Note: the PDK is modified. The flow below ran on IHP SG13G2 with a modified .lib file, in which the cells' delays, pin capacitances and power were randomly rescaled. The results are therefore not those of the original IHP SG13G2. The other PDK files (.lef, .gds, wire RC) are unchanged.

### config.mk
export PLATFORM = ihp-sg13g2
export DESIGN_NAME = r_burst_buffer
export DESIGN_NICKNAME = d
export VERILOG_FILES = /design/src/rtl/r_burst_buffer.sv
export SDC_FILE = /design/constraint.sdc
export NUM_CORES = 1
export LEC_CHECK = 0
export ABC_AREA = 1
export ABC_CLOCK_PERIOD_IN_PS = 1770
export BUFFER_PORTS_ARGS = -buffer_cell sg13g2_buf_2
export CORE_AREA = 25 25 367 370
export CTS_CLUSTER_DIAMETER = 60
export DETAILED_ROUTE_END_ITERATION = 10
export DIE_AREA = 0 0 392 395
export GPL_TIMING_DRIVEN = 1
export LIB_FILES = /design/modified/sg13g2_stdcell_typ_1p20V_25C.lib
export PLACE_DENSITY = 0.83
export SLEW_MARGIN = 20
export SYNTH_ARGS = -nofsm -noshare
export SYNTH_HDL_FRONTEND = slang
export SYNTH_SLANG_ARGS = --single-unit
### constraint.sdc
create_clock -name clk -period 1.77 [get_ports clk]
set_input_delay 0.4425 -clock clk [delete_from_list [all_inputs] [get_ports clk]]
set_output_delay 0.4425 -clock clk [all_outputs]
set_load 0.005 [all_outputs]
### src/rtl/r_burst_buffer.sv
// rtl/r_burst_buffer.sv - Outgoing AXI R-beat buffer with cut-through or store-and-forward release
module r_burst_buffer #(
  parameter int ID_WIDTH   = 32,
  parameter int DATA_WIDTH = 64,
  parameter int RESP_WIDTH = 2,
  parameter int DEPTH      = 8,
  parameter int STORE_FWD  = 0,
  parameter int AF_THRESH  = DEPTH - 2,
  parameter int ERR_CNT_W  = 16,
  localparam int CNT_W     = $clog2(DEPTH + 1)
) (
  input  logic                  clk,
  input  logic                  rst_n,
  input  logic                  r_in_valid,
  output logic                  r_in_ready,
  input  logic [ID_WIDTH-1:0]   r_in_id,
  input  logic [DATA_WIDTH-1:0] r_in_data,
  input  logic [RESP_WIDTH-1:0] r_in_resp,
  input  logic                  r_in_last,
  output logic                  r_out_valid,
  input  logic                  r_out_ready,
  output logic [ID_WIDTH-1:0]   r_out_id,
  output logic [DATA_WIDTH-1:0] r_out_data,
  output logic [RESP_WIDTH-1:0] r_out_resp,
  output logic                  r_out_last,
  output logic [CNT_W-1:0]      level,
  output logic                  almost_full,
  output logic [CNT_W-1:0]      bursts_stored,
  output logic [ERR_CNT_W-1:0]  err_cnt
);

  localparam int PTR_W   = $clog2(DEPTH);
  localparam int ENTRY_W = ID_WIDTH + DATA_WIDTH + RESP_WIDTH + 1;
  localparam logic [PTR_W-1:0] LAST_IDX = PTR_W'(DEPTH - 1);
  localparam logic [CNT_W-1:0] FULL_LVL = CNT_W'(DEPTH);

  logic [ENTRY_W-1:0]    mem [DEPTH];
  logic [PTR_W-1:0]      wr_ptr, rd_ptr;
  logic [ID_WIDTH-1:0]   head_id;
  logic [DATA_WIDTH-1:0] head_data;
  logic [RESP_WIDTH-1:0] head_resp;
  logic                  head_last;
  logic                  full, empty, push, pop, release_ok;

  assign full  = (level == FULL_LVL);
  assign empty = (level == '0);
  assign {head_id, head_data, head_resp, head_last} = mem[rd_ptr];

  // Store-and-forward waits for a complete burst, but a full buffer must drain
  // anyway or a burst longer than DEPTH would never make progress.
  generate
    if (STORE_FWD != 0) begin : g_store_fwd
      assign release_ok = (bursts_stored != '0) | full;
    end else begin : g_cut_through
      assign release_ok = 1'b1;
    end
  endgenerate

  assign r_in_ready  = ~full;
  assign r_out_valid = ~empty & release_ok;
  assign push        = r_in_valid & r_in_ready;
  assign pop         = r_out_valid & r_out_ready;
  assign almost_full = (32'(level) >= AF_THRESH);

  assign r_out_id   = r_out_valid ? head_id   : '0;
  assign r_out_data = r_out_valid ? head_data : '0;
  assign r_out_resp = r_out_valid ? head_resp : '0;
  assign r_out_last = r_out_valid & head_last;

  always_ff @(posedge clk) begin
    if (push) mem[wr_ptr] <= {r_in_id, r_in_data, r_in_resp, r_in_last};
  end

  always_ff @(posedge clk or negedge rst_n) begin
    if (!rst_n) begin
      wr_ptr        <= '0;
      rd_ptr        <= '0;
      level         <= '0;
      bursts_stored <= '0;
      err_cnt       <= '0;
    end else begin
      if (push) wr_ptr <= (wr_ptr == LAST_IDX) ? '0 : wr_ptr + PTR_W'(1);
      if (pop)  rd_ptr <= (rd_ptr == LAST_IDX) ? '0 : rd_ptr + PTR_W'(1);

      if (push & ~pop)      level <= level + CNT_W'(1);
      else if (pop & ~push) level <= level - CNT_W'(1);

      if ((push & r_in_last) & ~(pop & head_last))      bursts_stored <= bursts_stored + CNT_W'(1);
      else if ((pop & head_last) & ~(push & r_in_last)) bursts_stored <= bursts_stored - CNT_W'(1);

      if (pop & head_resp[1] & (err_cnt != '1)) err_cnt <= err_cnt + ERR_CNT_W'(1);
    end
  end

endmodule

### ihp-sg13g2_excerpts/config.mk
# Some lines of ihp-sg13g2/config.mk
# A value set with ?= is a default, which the design's own settings replace.
export DONT_USE_CELLS += \
sg13g2_lgcp_1 \
sg13g2_sighold \
sg13g2_slgcp_1 \
sg13g2_dfrbp_2
export MIN_ROUTING_LAYER    ?= Metal2
export MAX_ROUTING_LAYER    ?= Metal5
### ihp-sg13g2_excerpts/tech.lef
# Some lines of ihp-sg13g2/lef/sg13g2_tech.lef
LAYER Metal2
  TYPE ROUTING ;
  DIRECTION VERTICAL ;
  PITCH 0.48 ;
  WIDTH 0.20 ;
END Metal2
LAYER Metal3
  TYPE ROUTING ;
  DIRECTION HORIZONTAL ;
  PITCH 0.42 ;
  WIDTH 0.20 ;
END Metal3
LAYER Metal4
  TYPE ROUTING ;
  DIRECTION VERTICAL ;
  PITCH 0.48 ;
  WIDTH 0.20 ;
END Metal4
LAYER Metal5
  TYPE ROUTING ;
  DIRECTION HORIZONTAL ;
  PITCH 0.42 ;
  WIDTH 0.20 ;
END Metal5
# Some lines of ihp-sg13g2/lef/sg13g2_stdcell.lef
SITE CoreSite
  CLASS CORE ;
  SIZE 0.48 BY 3.78 ;
END CoreSite
### ihp-sg13g2_excerpts/setRC.tcl
# Some lines of ihp-sg13g2/setRC.tcl
# Resistance in kohm and capacitance in pF, per um of wire. Final timing uses extracted values instead.
set_layer_rc -layer Metal2 -resistance 2.53519E-03 -capacitance 1.69121E-04
set_layer_rc -layer Metal3 -resistance 1.54329E-03 -capacitance 1.82832E-04
set_layer_rc -layer Metal4 -resistance 6.31424E-04 -capacitance 1.66454E-04
set_layer_rc -layer Metal5 -resistance 6.84051E-04 -capacitance 8.57431E-05
set_wire_rc -signal -resistance 2.07259E-03 -capacitance 1.73072E-04
set_wire_rc -clock -resistance 2.48603E-03 -capacitance 1.44812E-04
### ihp-sg13g2_excerpts/modified/cells.lib
/* modified .lib: these are not the original PDK's values */
/* Excerpt of the modified library that the flow read. It holds, for a selection of cell families,
   the type with the most instances after synthesis (run 1). It also covers part of the worst setup
   path after layout (run 1). Some of that path's arcs have their delay table, with only the index
   points near the path's slews and loads. Of an arc's conditions, only those that set its delay on
   the path are kept. Further tables are examples, with their first few index points only. Other
   cells, attributes and tables are omitted. */
/* /design/modified/sg13g2_stdcell_typ_1p20V_25C.lib (modified) */
library (sg13g2_stdcell_typ_1p20V_25C) {
  delay_model : table_lookup;
  capacitive_load_unit (1,pf);
  leakage_power_unit : "1pW";
  time_unit : "1ns";
  voltage_unit : "1V";
  nom_voltage : 1.2;
  power_lut_template (POWER_7x7ds1) {
    variable_1 : input_transition_time;
    variable_2 : total_output_net_capacitance;
  }
  lu_table_template (TIMING_DELAY_7x7ds1) {
    variable_1 : input_net_transition;
    variable_2 : total_output_net_capacitance;
  }
  power_lut_template (passive_POWER_7x1ds1) {
    variable_1 : input_transition_time;
  }
  cell (sg13g2_a21o_1) {
    area : 12.7008;
    pin (X) {
      direction : "output";
      function : "((A1*A2)+B1)";
      max_capacitance : 0.3;
      timing () {
        related_pin : "A1";
        timing_sense : positive_unate;
        timing_type : combinational;
        when : "!B1";
        cell_fall (TIMING_DELAY_7x7ds1) {
          index_1 ("0.0186, 0.0966");
          index_2 ("0.001, 0.0234");
          values ( \
            "0.156453, 0.264639", \
            "0.207254, 0.316591" \
          );
        }
      }
    }
    pin (A1) {
      direction : "input";
      capacitance : 0.0026904;
    }
    pin (A2) {
      direction : "input";
      capacitance : 0.00277927;
    }
    pin (B1) {
      direction : "input";
      capacitance : 0.00260531;
    }
  }
  cell (sg13g2_a221oi_1) {
    area : 14.5152;
    cell_leakage_power : 265.198;
    pin (Y) {
      direction : "output";
      function : "!((A1*A2)+(B1*B2)+C1)";
      max_capacitance : 0.3;
      timing () {
        related_pin : "C1";
        timing_sense : negative_unate;
        timing_type : combinational;
        when : "(!A1 * !A2 * B1 * !B2)";
        cell_rise (TIMING_DELAY_7x7ds1) {
          index_1 ("0.0186, 0.0966, 0.174");
          index_2 ("0.001, 0.0234");
          values ( \
            "0.10342, 0.387404", \
            "0.151697, 0.442306", \
            "0.185796, 0.49682" \
          );
        }
      }
    }
    pin (A1) {
      direction : "input";
      capacitance : 0.00293688;
    }
    pin (A2) {
      direction : "input";
      capacitance : 0.00297245;
    }
    pin (B1) {
      direction : "input";
      capacitance : 0.00289528;
    }
    pin (B2) {
      direction : "input";
      capacitance : 0.00299038;
    }
    pin (C1) {
      direction : "input";
      capacitance : 0.00282734;
    }
  }
  cell (sg13g2_and3_1) {
    area : 12.7008;
    cell_leakage_power : 155.462;
    pin (X) {
      direction : "output";
      function : "(A*B*C)";
      max_capacitance : 0.3;
      timing () {
        related_pin : "A";
        timing_sense : positive_unate;
        timing_type : combinational;
        cell_rise (TIMING_DELAY_7x7ds1) {
          index_1 ("0.0186, 0.0966");
          index_2 ("0.001, 0.0234, 0.039");
          values ( \
            "0.105183, 0.193644, 0.245081", \
            "0.142389, 0.231447, 0.283221" \
          );
        }
      }
    }
    pin (A) {
      direction : "input";
      capacitance : 0.00253572;
    }
    pin (B) {
      direction : "input";
      capacitance : 0.00251441;
    }
    pin (C) {
      direction : "input";
      capacitance : 0.00252248;
    }
  }
  cell (sg13g2_buf_1) {
    area : 7.2576;
    cell_leakage_power : 241.594;
    pin (X) {
      direction : "output";
      function : "A";
      max_capacitance : 0.3;
    }
    pin (A) {
      direction : "input";
      capacitance : 0.00183335;
    }
  }
  cell (sg13g2_buf_8) {
    area : 23.5872;
    pin (X) {
      direction : "output";
      function : "A";
      max_capacitance : 2.4;
      timing () {
        related_pin : "A";
        timing_sense : positive_unate;
        timing_type : combinational;
        cell_fall (TIMING_DELAY_7x7ds1) {
          index_1 ("0.0186, 0.0966, 0.174");
          index_2 ("0.001, 0.1872");
          values ( \
            "0.0567367, 0.115726", \
            "0.0901782, 0.150256", \
            "0.112443, 0.174469" \
          );
        }
      }
    }
    pin (A) {
      direction : "input";
      capacitance : 0.00693828;
    }
  }
  cell (sg13g2_dfrbpq_1) {
    area : 48.9888;
    cell_leakage_power : 1148.66;
    pin (Q) {
      direction : "output";
      function : "IQ";
      max_capacitance : 0.3;
    }
    pin (CLK) {
      direction : "input";
      capacitance : 0.00207726;
      internal_power () {
        rise_power (passive_POWER_7x1ds1) {
          index_1 ("0.0186, 0.0966, 0.174");
          values ( \
            "0.0112677, 0.0108737, 0.0109006" \
          );
        }
      }
    }
    pin (D) {
      direction : "input";
      capacitance : 0.00106471;
    }
    pin (RESET_B) {
      direction : "input";
      capacitance : 0.00381499;
    }
    ff (IQ,IQN) {
      clear : "RESET_B'";
      clocked_on : "CLK";
      next_state : "D";
    }
  }
  cell (sg13g2_dfrbpq_2) {
    area : 50.8032;
    pin (Q) {
      direction : "output";
      function : "IQ";
      max_capacitance : 0.6;
      timing () {
        related_pin : "CLK";
        timing_sense : non_unate;
        timing_type : rising_edge;
        cell_rise (TIMING_DELAY_7x7ds1) {
          index_1 ("0.0186, 0.0966, 0.174");
          index_2 ("0.001, 0.0468");
          values ( \
            "0.162455, 0.232068", \
            "0.198877, 0.268481", \
            "0.223794, 0.293382" \
          );
        }
      }
    }
    pin (CLK) {
      direction : "input";
      capacitance : 0.00208429;
    }
    pin (D) {
      direction : "input";
      capacitance : 0.00106746;
    }
    pin (RESET_B) {
      direction : "input";
      capacitance : 0.00384804;
    }
    ff (IQ,IQN) {
      clear : "RESET_B'";
      clocked_on : "CLK";
      next_state : "D";
    }
  }
  cell (sg13g2_inv_1) {
    area : 5.4432;
    cell_leakage_power : 73.0837;
    pin (Y) {
      direction : "output";
      function : "!(A)";
      max_capacitance : 0.3;
      timing () {
        related_pin : "A";
        timing_sense : negative_unate;
        timing_type : combinational;
        cell_rise (TIMING_DELAY_7x7ds1) {
          index_1 ("0.0186, 0.0966");
          index_2 ("0.001, 0.0234, 0.039");
          values ( \
            "0.0205647, 0.0848969, 0.128137", \
            "0.0398334, 0.127379, 0.172342" \
          );
        }
      }
    }
    pin (A) {
      direction : "input";
      capacitance : 0.00298215;
    }
  }
  cell (sg13g2_mux2_1) {
    area : 18.144;
    cell_leakage_power : 537.019;
    pin (X) {
      direction : "output";
      function : "(!S*A0)+(S*A1)";
      max_capacitance : 0.3;
      timing () {
        related_pin : "A0";
        timing_sense : positive_unate;
        timing_type : combinational;
        cell_rise (TIMING_DELAY_7x7ds1) {
          index_1 ("0.0186, 0.0966");
          index_2 ("0.001, 0.0234, 0.039");
          values ( \
            "0.074652, 0.141382, 0.183326", \
            "0.108209, 0.175254, 0.217289" \
          );
        }
      }
    }
    pin (A0) {
      direction : "input";
      capacitance : 0.00269713;
    }
    pin (A1) {
      direction : "input";
      capacitance : 0.00279807;
    }
    pin (S) {
      direction : "input";
      capacitance : 0.0048988;
    }
  }
  cell (sg13g2_nand2_1) {
    area : 7.2576;
    cell_leakage_power : 98.3072;
    pin (Y) {
      direction : "output";
      function : "!(A*B)";
      max_capacitance : 0.3;
      timing () {
        related_pin : "A";
        timing_sense : negative_unate;
        timing_type : combinational;
        cell_rise (TIMING_DELAY_7x7ds1) {
          index_1 ("0.0186, 0.0966, 0.174");
          index_2 ("0.001, 0.0234");
          values ( \
            "0.0258985, 0.0990207", \
            "0.0498244, 0.147645", \
            "0.0617644, 0.186171" \
          );
        }
      }
      internal_power () {
        related_pin : "B";
        rise_power (POWER_7x7ds1) {
          index_1 ("0.0186, 0.0966");
          index_2 ("0.001, 0.0234, 0.039");
          values ( \
            "0.00178388, 0.0019188, 0.00189623", \
            "0.00164437, 0.00179431, 0.00179907" \
          );
        }
      }
    }
    pin (A) {
      direction : "input";
      capacitance : 0.00242418;
    }
    pin (B) {
      direction : "input";
      capacitance : 0.00250162;
    }
  }
  cell (sg13g2_nor3_1) {
    area : 9.072;
    cell_leakage_power : 126.462;
    pin (Y) {
      direction : "output";
      function : "!(A+B+C)";
      max_capacitance : 0.3;
    }
    pin (A) {
      direction : "input";
      capacitance : 0.00264966;
    }
    pin (B) {
      direction : "input";
      capacitance : 0.00265959;
    }
    pin (C) {
      direction : "input";
      capacitance : 0.00255091;
    }
  }
  cell (sg13g2_nor3_2) {
    area : 16.3296;
    pin (Y) {
      direction : "output";
      function : "!(A+B+C)";
      max_capacitance : 0.6;
      timing () {
        related_pin : "B";
        timing_sense : negative_unate;
        timing_type : combinational;
        cell_fall (TIMING_DELAY_7x7ds1) {
          index_1 ("0.174, 0.3294, 0.6408");
          index_2 ("0.001, 0.0468, 0.078");
          values ( \
            "0.0898875, 0.213439, 0.270479", \
            "0.116415, 0.284815, 0.357313", \
            "0.151128, 0.389321, 0.488283" \
          );
        }
      }
    }
    pin (A) {
      direction : "input";
      capacitance : 0.00506853;
    }
    pin (B) {
      direction : "input";
      capacitance : 0.00506158;
    }
    pin (C) {
      direction : "input";
      capacitance : 0.00490323;
    }
  }
  cell (sg13g2_o21ai_1) {
    area : 9.072;
    cell_leakage_power : 167.165;
    pin (Y) {
      direction : "output";
      function : "!((A1+A2)*B1)";
      max_capacitance : 0.3;
      timing () {
        related_pin : "A1";
        timing_sense : negative_unate;
        timing_type : combinational;
        cell_rise (TIMING_DELAY_7x7ds1) {
          index_1 ("0.0186, 0.0966, 0.174");
          index_2 ("0.001, 0.0234, 0.039");
          values ( \
            "0.0688467, 0.230336, 0.340914", \
            "0.0982087, 0.263713, 0.374582", \
            "0.117301, 0.292278, 0.403553" \
          );
        }
      }
      internal_power () {
        related_pin : "B1";
        rise_power (POWER_7x7ds1) {
          index_1 ("0.0186, 0.0966");
          index_2 ("0.001, 0.0234, 0.039");
          values ( \
            "0.00100116, 0.00130476, 0.00130026", \
            "0.000910496, 0.00116523, 0.00118827" \
          );
        }
      }
    }
    pin (A1) {
      direction : "input";
      capacitance : 0.00310183;
    }
    pin (A2) {
      direction : "input";
      capacitance : 0.00307335;
    }
    pin (B1) {
      direction : "input";
      capacitance : 0.00295286;
    }
  }
  cell (sg13g2_tiehi) {
    area : 7.2576;
    cell_leakage_power : 63.8727;
    pin (L_HI) {
      direction : "output";
      function : "1";
    }
  }
  cell (sg13g2_xnor2_1) {
    area : 14.5152;
    cell_leakage_power : 346.685;
    pin (Y) {
      direction : "output";
      function : "!(A^B)";
      max_capacitance : 0.3;
      timing () {
        related_pin : "A";
        timing_sense : non_unate;
        timing_type : combinational;
        cell_rise (TIMING_DELAY_7x7ds1) {
          index_1 ("0.0186, 0.0966, 0.174");
          index_2 ("0.001, 0.0234");
          values ( \
            "0.0495005, 0.169638", \
            "0.0745634, 0.198911", \
            "0.090133, 0.224194" \
          );
        }
      }
    }
    pin (A) {
      direction : "input";
      capacitance : 0.0047223;
    }
    pin (B) {
      direction : "input";
      capacitance : 0.00427418;
    }
  }
}
The following results are with the modified .lib, not the original.
# Use of the excerpt's cells after synthesis (run 1)
[synth_cell_usage]
columns = ["cell", "count", "area_um2"]
rows = [
  ["nand2_1", 1175, 8527.7],
  ["dfrbpq_1", 822, 40268.8],
  ["o21ai_1", 807, 7321.1],
  ["buf_1", 175, 1270.1],
  ["inv_1", 127, 691.3],
  ["and3_1", 82, 1041.5],
  ["a221oi_1", 32, 464.5],
  ["a21o_1", 31, 393.7],
  ["mux2_1", 30, 544.3],
  ["xnor2_1", 30, 435.5],
  ["nor3_1", 16, 145.2],
  ["buf_8", 1, 23.6],
  ["nor3_2", 1, 16.3],
  ["tiehi", 1, 7.3],
  ["other types (17)", 874, 8326.3],
  ["total", 4204, 69477.0],
]

# Slew, load and delay along the final worst setup path (run 1)
# Extracted parasitics: loads include the wires, and delays are computed at the effective capacitance, not at the whole load.
[layout_path_start]
path_kind = "register -> output"
launch_clk_at_ns = 0.2902
[layout_path_arcs]
columns = ["cell", "pins", "edge_in_out", "input_wire_delay_ns", "in_slew_ns", "fanout", "load_pF", "cell_delay_ns", "t_out_ns"]
rows = [
  ["dfrbpq_2", "CLK->Q", "rise->rise", 0.0000, 0.0207, 4, 0.0268, 0.2025, 0.4927],
  ["nor2_2", "A->Y", "rise->fall", 0.0003, 0.0638, 2, 0.0174, 0.0856, 0.5786],
  ["buf_8", "A->X", "fall->fall", 0.0001, 0.0596, 3, 0.0338, 0.0846, 0.6634],
  ["buf_16", "A->X", "fall->fall", 0.0004, 0.0258, 7, 0.0470, 0.0667, 0.7304],
  ["buf_8", "A->X", "fall->fall", 0.0024, 0.0222, 2, 0.0103, 0.0612, 0.7941],
  ["a21o_1", "A1->X", "fall->fall", 0.0001, 0.0177, 1, 0.0065, 0.1825, 0.9767],
  ["a221oi_1", "C1->Y", "fall->rise", 0.0001, 0.0623, 1, 0.0104, 0.2504, 1.2272],
  ["nor3_2", "B->Y", "rise->fall", 0.0002, 0.3236, 1, 0.0068, 0.1366, 1.3639],
  ["buf_2", "A->X", "fall->fall", 0.0001, 0.0957, 1, 0.0188, 0.1089, 1.4730],
  ["buf_2", "A->X", "fall->fall", 0.0006, 0.0381, 1, 0.0090, 0.0727, 1.5463],
]
[layout_capture]
arrival_time_ns = 1.5464
required_time_ns = 1.3275
slack_ns = -0.2189

The following results are with the modified .lib, not the original.
==> results of run 1 <==
critical path, cell delays in order (launching register included):
cell and delay [ns]:
dfrbpq_2 0.20, nor2_2 0.09, buf_8 0.08, buf_16 0.07, buf_8 0.06, a21o_1 0.18, a221oi_1 0.25, nor3_2 0.14
buf_2 0.11, buf_2 0.07
kinds of logic (layout without fill, tap and decap cells):
| logic type | Yosys count | in the layout | share of synthesized area, % |
|---|---|---|---|
| other | 1 | 792 | 0.0104 |
| multiplexers | 30 | 30 | 0.783 |
| XOR/XNOR | 31 | 31 | 0.648 |
| flip-flops | 822 | 822 | 58.0 |
| buffers and inverters | 470 | 1171 | 5.13 |
| AO/OA/AOI/OAI | 871 | 871 | 11.8 |
| AND/OR/NAND/NOR | 1979 | 1979 | 23.7 |
registers in the layout, indices dropped and copies added, names as in the netlist:
name	cells
mem	792
err_cnt	16
bursts_stored	4
level	4
rd_ptr	3
wr_ptr	3
repair_timing:
action                                  4_1_cts  5_1_grt
endpoints found under the hold margin         0        0
pin swaps                                   131      186
resized for setup                           449      330
setup buffers                                25       46
cloned                                        0        0
endpoints found under the setup margin      133      554
report_power, final:
group	switching [mW]	total, mW	internal (mW)
Sequential	2.73	39.8	37.1
Combinational	12.9	26.5	13.6
Clock	4.77	17.2	12.4
Total	20.4	83.5	63.1
layout by cell type (no fill, tap or decap), drive strengths merged:
master  count
inv       131
nand2b    336
nand2    1181
and3       82
nor2       12
buf      1040
nand3b      2
xnor2      30
a21oi       1
nand4     166
o21ai     807
dfrbpq    822
nor3       17
tiehi     792
and4        1
a21o       31
mux2       30
xor2        1
nor2b       3
nand3     179
a221oi     32
per-layer routing:
| layer | vias up | global-route usage (%) | part of all wire (%) |
|---|---|---|---|
| Metal3 | 1594 | 18.4 | 40 |
| Metal2 | 15800 | 31.8 | 52 |
| Metal4 | 23 | 0.542 | 7.1 |
| Metal5 | - | 0 | 0.11 |
| Metal1 | 16900 | - | - |
per-stage QoR:
step / total power, mW / TNS [ns] / instances
final: 83.5 / -6.32 / 5696
after global routing: 87.1 / -46.52 / 5696
after CTS: 80.3 / -7.14 / 5659
after detailed placement: 59.2 / -1.41 / 5469
after global placement: 58.2 / -0.0572 / 5469
after floorplan: 50.7 / 0 / 4995
path summary, 6_finish.rpt:
| check | startpoint | end |
|---|---|---|
| max | rd_ptr[0] | r_out_data[28] |
| min | bursts_stored[3] | bursts_stored[3] |
| max reg2reg | level[1] | mem[4][73] |
| min reg2reg | bursts_stored[3] | bursts_stored[3] |
| max in group asynchronous | rst_n | rd_ptr[1] |
| min in group asynchronous | rst_n | level[3] |
cell type report:
type                       instances  area share [%]
tie                              792            6.36
clock inverter                     1          0.0120
sequential                       822            44.6
multi-input combinational       2911            28.9
clock buffer                     164            7.01
inverter                         130           0.835
timing repair buffer             876            12.4
==> impl_metrics.yaml, run 1 <==
run_status:
  outcome: "finished, violations left"
  violations: "max-fanout violations, negative setup slack"
sta:
  timing.hold.ws_ns: 0.266
  rsz0062_at_grt: "true"
  drv_fanout: 1
  max_freq_mhz: 503
  hold_violations: 0
  fin_ws_ns: -0.219
  slew_viol_final: 0
  clock_skew_ns: 0.0116
  max-slew-margin-rel_pct: 87.1
  fin_crit_sh_pct: 112
  period_minus_slack_ns: 1.99
  setup_viol: 123
  worst_pin_slew_ns: 0.324
placement:
  place_area_sq_um: 78900
  place.gp.congestion: 0.528
  dp_slack_ns: -0.0736
  dpl.hpwl_um: 109000
  portBuffers: 228
drt:
  remaining_drc_errors: 0
  drt_iter0_markers: 2794
  post_drt_via_cell_ratio: 6.03
  wl_metal4_um: 11200
  ant_nets: 0
  wl_per_cell_um: 27.8
  firstDrtPassIters: 6
  wl_um: 158000
  routed-via-count: 34300
  wl_metal3_um: 63900
  wl_metal2_um: 83100
power_and_ir_drop:
  ir_worst_vdd_v: 0.0189
  p_per_area_nw_per_um2: 924
  leakagePower_nw: 3680
grt:
  grt_usage_pct: 12.3
  antenna_found_initial: 0
  grt_max_degree: 17
  grt_pass1_wl_um: 230000
  first_global_vias: 32900
  overflow: 0
die:
  die_y_um: 395
  die_area_sq_um: 155000
  start_util_pct: 59.8
  ios: 229
  core_area_sq_um: 116000
  n_tap_cell: 0
  die_x_um: 392
  rows: 90
hold_path:
  hold_class: "reg2reg"
  holdPathStages: 1
synth:
  synthTopCellsByCount: "1,175 x nand2_1, 822 x dfrbpq_1, 807 x o21ai_1"
  yosysMostFrequentCell: "nand2_1"
  ys_seq_area_share_pct: 58.0
  yosysTopAreaCellShare_pct: 58.0
  synth_cell_types: 31
  ys_warn_count: 1
  synth_ff_type: "dfrbpq_1"
  synth_area_sq_um: 69500
  syn_avg_cell_area_sq_um: 16.5
  yosys_register_bits: 822
  synthTopCellsByArea: "dfrbpq_1 58%, nand2_1 12%, o21ai_1 11%, nand2b_1 4.4%, nand4_1 2.6%"
  synth_top_cell_by_area: "dfrbpq_1"
  syn_inst: 4204
worst_setup_path:
  path_class: "reg2out"
  arrival_ns: 1.55
  end_kind: "output pin"
  reg2reg_depth: 12
  critical_path_peak_fanout: 7
  start_kind: "flop"
  cp.required_ns: 1.33
  regToRegSetupSlack_ns: -0.08
cts:
  cts_max_level: 4
  cts_buffers: 129
  cts-root-buf: "buf_16"
  cts_buffer_depth: 3
  cts_hold_buffers: 0
  cts_sinks: 822
  cts.clk_slew.worst_paths_ns: 0.02
  cts_tree: "built"
  clk_latency_ns: 0.30
job:
  maxCapViolCount: 0
layout:
  finish.utilization_pct: 77.8
  nFillCells: 4321
  drive_gt1_share_pct: 15.8
  fin_area_sq_um: 90400
  num_antenna_cells: 0
  area_growth_pct: 30.1
  multi_input_area_sq_um: 26100
  fin_nets: 5765
  seqCellArea_sq_um: 40300
Note: power is estimated with default switching activity, not from simulation.
==> run 2, diff against run 1 <==
==> config.mk (replaced) <==
export PLATFORM = ihp-sg13g2
export DESIGN_NAME = r_burst_buffer
export DESIGN_NICKNAME = d
export VERILOG_FILES = /design/src/rtl/r_burst_buffer.sv
export SDC_FILE = /design/constraint.sdc
export NUM_CORES = 1
export LEC_CHECK = 0
export ABC_CLOCK_PERIOD_IN_PS = 1770
export BUFFER_PORTS_ARGS = -buffer_cell sg13g2_buf_2
export CORE_AREA = 25 25 370 373
export CTS_CLUSTER_DIAMETER = 60
export DETAILED_ROUTE_END_ITERATION = 10
export DIE_AREA = 0 0 395 398
export GPL_TIMING_DRIVEN = 1
export LIB_FILES = /design/modified/sg13g2_stdcell_typ_1p20V_25C.lib
export PLACE_DENSITY = 0.82
export SLEW_MARGIN = 20
export SYNTH_ARGS = -nofsm -noshare
export SYNTH_HDL_FRONTEND = slang
export SYNTH_SLANG_ARGS = --single-unit
export TNS_END_PERCENT = 10
The following results are with the modified .lib, not the original.
==> impl_metrics.yaml, run 2 <==
cts:
  cts_sinks: 822
  cts_buffer_depth: 3
  cts_buffers: 129
  cts_tree: "built"
  cts-root-buf: "buf_16"
  cts.clk_slew.worst_paths_ns: 0.02
  cts_hold_buffers: 0
  clk_latency_ns: 0.30
  cts_max_level: 4
layout:
  fin_area_sq_um: 86000
  top_regs: "mem x792, err_cnt x16"
  num_antenna_cells: 0
  largest_reg_flops: 792
  seqCellArea_sq_um: 40300
  nFillCells: 4352
  regMostFlops: "mem"
  area_growth_pct: 21.6
  drive_gt1_share_pct: 20.5
  fin_nets: 3872
  final_common_cell: "dfrbpq_1"
  layoutNonFillerInstCount: 3800
  layout_common_cells: "818 x dfrbpq_1, 797 x mux2_1, 792 x tiehi"
  multi_input_area_sq_um: 26400
synth:
  synth_area_sq_um: 70700
  synth_top_cell_by_area: "dfrbpq_1"
  syn_avg_cell_area_sq_um: 27.9
  synth_ff_type: "dfrbpq_1"
  yosysMostFrequentCell: "dfrbpq_1"
  yosys_register_bits: 822
  yosysTopAreaCellShare_pct: 56.9
  syn_inst: 2538
  ys_seq_area_share_pct: 56.9
  ys_warn_count: 1
  synthTopCellsByCount: "822 x dfrbpq_1, 799 x mux2_1, 198 x mux4_1"
  synthTopCellsByArea: "dfrbpq_1 57%, mux2_1 21%, mux4_1 11%, buf_16 2.6%, buf_1 1.9%"
  synth_cell_types: 35
power_and_ir_drop:
  p_sw_mw: 17.7
  swShare_pct: 21.3
  leakagePower_nw: 4310
  pwr-share-clk_pct: 20.7
  comb_power_share_pct: 28.9
  internal_power_mw: 65.4
  ir_worst_vdd_v: 0.0110
  totalPowerFinal_mw: 83.2
  seqPwrFrac_pct: 50.4
  p_per_area_nw_per_um2: 967
drt:
  post_drt_via_cell_ratio: 6.00
  remaining_drc_errors: 0
  wl_metal3_um: 53200
  routed-via-count: 22800
  drt_iter0_markers: 1176
  wl_metal2_um: 73800
  firstDrtPassIters: 5
  wl_per_cell_um: 34.0
  wl_um: 129000
  ant_nets: 0
  wl_metal4_um: 2230
worst_setup_path:
  reg2reg_depth: 8
  critical_path_peak_fanout: 7
  regToRegSetupSlack_ns: 0.08
  worstSetupEndpoint: "r_out_id[13]"
  crit_start: "rd_ptr[0]"
  r2r-end: "mem[1][62]"
  arrival_ns: 1.35
  rr_startpoint: "level[0]"
  path_class: "reg2out"
  end_kind: "output pin"
  cp.required_ns: 1.33
  start_kind: "flop"
sta:
  drv_fanout: 1
  fin_ws_ns: -0.0227
  setup_viol: 4
  rsz0062_at_grt: "true"
  worst_pin_slew_ns: 0.277
  max-slew-margin-rel_pct: 88.9
  clock_skew_ns: 0.0135
  period_minus_slack_ns: 1.79
  timing.setup.tns_ns: -0.0283
  hold_violations: 0
  slew_viol_final: 0
  max_freq_mhz: 558
  fin_crit_sh_pct: 101
placement:
  place.gp.congestion: 0.540
  dp_slack_ns: -0.194
  place_area_sq_um: 76800
  dpl.hpwl_um: 95300
  dp_cells: 3617
  portBuffers: 228
die:
  core_area_sq_um: 118000
  die_x_um: 395
  ios: 229
  n_tap_cell: 0
  start_util_pct: 59.7
  die_area_sq_um: 157000
  rows: 91
  die_y_um: 398
grt:
  grt_max_degree: 17
  first_global_vias: 25300
  grt_usage_pct: 10.5
  overflow: 0
  grt_pass1_wl_um: 195000
  antenna_found_initial: 0
job:
  maxCapViolCount: 0
run_status:
  violations: "max-fanout violations, negative setup slack"
  outcome: "finished, violations left"
hold_path:
  hold_class: "reg2reg"
[run 2: changes by cell type after synthesis, moves of 40 or more]
cell / delta
a21oi_1: +100
buf_2: -132
nand2b_1: -236
buf_8: +47
nand2_1: -1066
nand4_1: -161
mux4_1: +198
and3_1: -81
o21ai_1: -802
nand3_1: -168
inv_1: -114
buf_16: +40
mux2_1: +769
[run 2: cells by family (layout without fill, tap and decap cells)]
| logic type | after synthesis | in the layout | share of synthesized area [%] |
|---|---|---|---|
| flops | 822 | 822 | 56.9 |
| mux | 997 | 997 | 31.2 |
| other cells | 1 | 792 | 0.0103 |
| simple gates | 266 | 266 | 3.25 |
| compound gates | 110 | 110 | 1.43 |
| buf+inv | 316 | 787 | 6.66 |
| xor+xnor | 26 | 26 | 0.534 |
[run 2: cell type report]
class | count | area share, %
sequential | 822 | 46.8
multi-input combinational | 1399 | 30.7
timing repair buffer | 612 | 8.30
clock buffer | 161 | 7.42
tie | 792 | 6.68
inverter | 13 | 0.0823
clock inverter | 1 | 0.0127
[run 2: critical path, cell delays in order, from the launching register on]
cell and delay, ns:
dfrbpq_2 0.24, buf_8 0.11, buf_16 0.08, mux4_1 0.21
nand2b_1 0.11, a21oi_2 0.15, buf_2 0.10, buf_2 0.07
[run 2: how the worst min path moves through the flow]
stage                                start  slack (ns)               end  depth (start not counted)
after CTS                 bursts_stored[3]        0.27  bursts_stored[3]                          1
after detailed placement  bursts_stored[3]        0.26  bursts_stored[3]                          1
after global placement    bursts_stored[3]        0.26  bursts_stored[3]                          1
final                     bursts_stored[3]        0.27  bursts_stored[3]                          1
after global routing           err_cnt[11]        0.28       err_cnt[11]                          1
after floorplan           bursts_stored[3]        0.25  bursts_stored[3]                          1
[run 2: metrics by stage]
step / hold WS [ns] / utilization [%]
2_1_floorplan: 0.250 / -
3_3_place_gp: 0.256 / 64.9
3_5_place_dp: 0.265 / 64.9
4_1_cts: 0.272 / 72.0
5_1_grt: 0.284 / 72.6
6_report: 0.269 / 72.6
[run 2: routing by layer]
layer	up-vias	part of all wire [%]	GRT usage, %
Metal5	-	0	0
Metal4	0	1.7	0.259
Metal3	316	41	15.8
Metal2	10800	57	27.0
Metal1	11700	-	-
[run 2: repair_timing]
item	4_1_cts	5_1_grt
gates resized for setup	319	110
setup endpoints to repair	131	369
setup buffers	9	15
pin swaps	47	39
[run 2: power by group through the flow]
| stage | clock, mW | sequential [mW] | combinational, mW |
|---|---|---|---|
| final | 17.2 | 42.0 | 24.0 |
| after CTS | 17.3 | 42.0 | 23.3 |
| after floorplan | 0 | 40.5 | 15.1 |
| after detailed placement | 0 | 42.0 | 20.4 |
| after global routing | 17.9 | 42.7 | 25.9 |
| after global placement | 0 | 41.5 | 19.8 |
==> run 3, diff against run 2 <==
--- a/config.mk
+++ b/config.mk
@@ -14,8 +14,6 @@
 export GPL_TIMING_DRIVEN = 1
 export LIB_FILES = /design/modified/sg13g2_stdcell_typ_1p20V_25C.lib
 export PLACE_DENSITY = 0.82
-export SLEW_MARGIN = 20
 export SYNTH_ARGS = -nofsm -noshare
 export SYNTH_HDL_FRONTEND = slang
 export SYNTH_SLANG_ARGS = --single-unit
-export TNS_END_PERCENT = 10
The following results are with the modified .lib, not the original.
==> impl_metrics.yaml, run 3 (synthesis gave the netlist of run 2 again) <==
layout:
  fin_nets: 3887
  regMostFlops: "mem"
  largest_reg_flops: 792
  final_common_cell: "dfrbpq_1"
  drive_gt1_share_pct: 21.1
  layout_common_cells: "818 x dfrbpq_1, 797 x mux2_1, 792 x tiehi"
  top_regs: "mem x792, err_cnt x16"
  finish.utilization_pct: 73.4
  layoutNonFillerInstCount: 3815
  area_growth_pct: 22.9
  num_antenna_cells: 0
  fin_area_sq_um: 86900
grt:
  grt_pass1_wl_um: 196000
  grt_usage_pct: 10.6
  overflow: 0
  grt_max_degree: 17
  first_global_vias: 25400
  antenna_found_initial: 0
die:
  core_area_sq_um: 118000
  die_area_sq_um: 157000
  n_tap_cell: 0
  start_util_pct: 59.7
  rows: 91
  die_x_um: 395
  ios: 229
  die_y_um: 398
worst_setup_path:
  cpPeakStageDelay_ns: 0.24
  end_kind: "output pin"
  reg2reg_depth: 8
  path_delay_family: "buffers and inverters"
  crit_buf_inv: 4
  start_kind: "flop"
  path_depth: 7
  crit_start: "rd_ptr[0]"
  path_class: "reg2out"
  arrival_ns: 1.37
  crit_slowest_cell: "dfrbpq_2"
  crit_top_cell: "buf_2"
  cp.required_ns: 1.33
  crit_chain: "buf_8, buf_16, mux4_1, nand2b_1, a21oi_2, buf_2, buf_2"
  rr_startpoint: "level[0]"
  critical_path_peak_fanout: 7
placement:
  dp_cells: 3617
  dp_slack_ns: -0.194
  place_area_sq_um: 76800
  portBuffers: 228
  place.gp.congestion: 0.540
  dpl.hpwl_um: 95300
cts:
  cts_buffers: 129
  clk_latency_ns: 0.29
  cts_sinks: 822
  cts_max_level: 4
  cts-root-buf: "buf_16"
  cts.clk_slew.worst_paths_ns: 0.02
  cts_tree: "built"
  cts_hold_buffers: 0
  cts_buffer_depth: 3
hold_path:
  hold_class: "reg2reg"
  holdPathStages: 1
  min_from: "err_cnt[11]"
drt:
  drt_iter0_markers: 1216
  firstDrtPassIters: 5
  post_drt_via_cell_ratio: 6.01
  wl_metal2_um: 74100
  wl_metal3_um: 53300
  wl_um: 130000
  ant_nets: 0
  routed-via-count: 22900
  remaining_drc_errors: 0
  wl_per_cell_um: 34.0
  wl_metal4_um: 2420
run_status:
  outcome: "finished, violations left"
  violations: "max-fanout violations, negative setup slack"
power_and_ir_drop:
  ir_worst_vdd_v: 0.0136
  p_per_area_nw_per_um2: 972
  totalPowerFinal_mw: 84.5
  leakagePower_nw: 4320
sta:
  rsz0062_at_grt: "true"
  timing.hold.ws_ns: 0.274
  fin_ws_ns: -0.0470
  timing.setup.tns_ns: -0.102
  worst_pin_slew_ns: 0.279
  clock_skew_ns: 0.00805
  max_freq_mhz: 550
  max-slew-margin-rel_pct: 88.9
  fin_crit_sh_pct: 103
  setup_viol: 7
  hold_violations: 0
  slew_viol_final: 0
  period_minus_slack_ns: 1.82
  drv_fanout: 1
job:
  maxCapViolCount: 0
-- run 3: changes by cell type in the layout (fill, tap and decap cells not counted), moves of 14 or more --
| cell | previous run | this run |
|---|---|---|
| buf_1 | 140 | 154 |
| buf_16 | 161 | 175 |
| buf_2 | 378 | 362 |
| buf_8 | 44 | 60 |
| nand2_1 | 67 | 47 |
| nand2_2 | 43 | 63 |
-- run 3: path summary, 6_finish.rpt --
| kind | slack [ns] | to |
|---|---|---|
| setup reg to reg | 0.08 | mem[1][6] |
| hold reg to reg | 0.27 | err_cnt[11] |
| max in group asynchronous | 0.94 | err_cnt[9] |
| setup / recovery | -0.05 | r_out_id[13] |
| hold / removal | 0.27 | err_cnt[11] |
| min in group asynchronous | 0.41 | bursts_stored[0] |
-- run 3: what timing repair did --
| action | in CTS | in global routing |
|---|---|---|
| pin swaps | 89 | 29 |
| endpoints found under the hold margin | 0 | 0 |
| setup buffers | 19 | 20 |
| gates cloned | 0 | 0 |
| endpoints found under the setup margin | 131 | 197 |
| resized for setup | 419 | 71 |
-- run 3: cell type report --
type,count,area [sq um]
timing repair buffer,627,7910
clock inverter,1,10.9
inverter,13,70.8
clock buffer,161,6380
sequential,822,40300
fill,4262,31500
multi-input combinational,1399,26500
tie,792,5750
-- run 3: routing by layer --
layer / track usage, % / up-vias / part of all wire (%)
Metal1: - / 11700 / -
Metal2: 27.3 / 10800 / 57
Metal3: 15.9 / 349 / 41
Metal4: 0.238 / 2 / 1.9
Metal5: 0 / - / 0.0031
-- run 3: where the power goes --
part	switching (mW)	total, mW	internal [mW]
Sequential	3.39	42.0	38.6
Combinational	9.94	25.3	15.4
Clock	4.68	17.2	12.5
Total	18.0	84.5	66.4
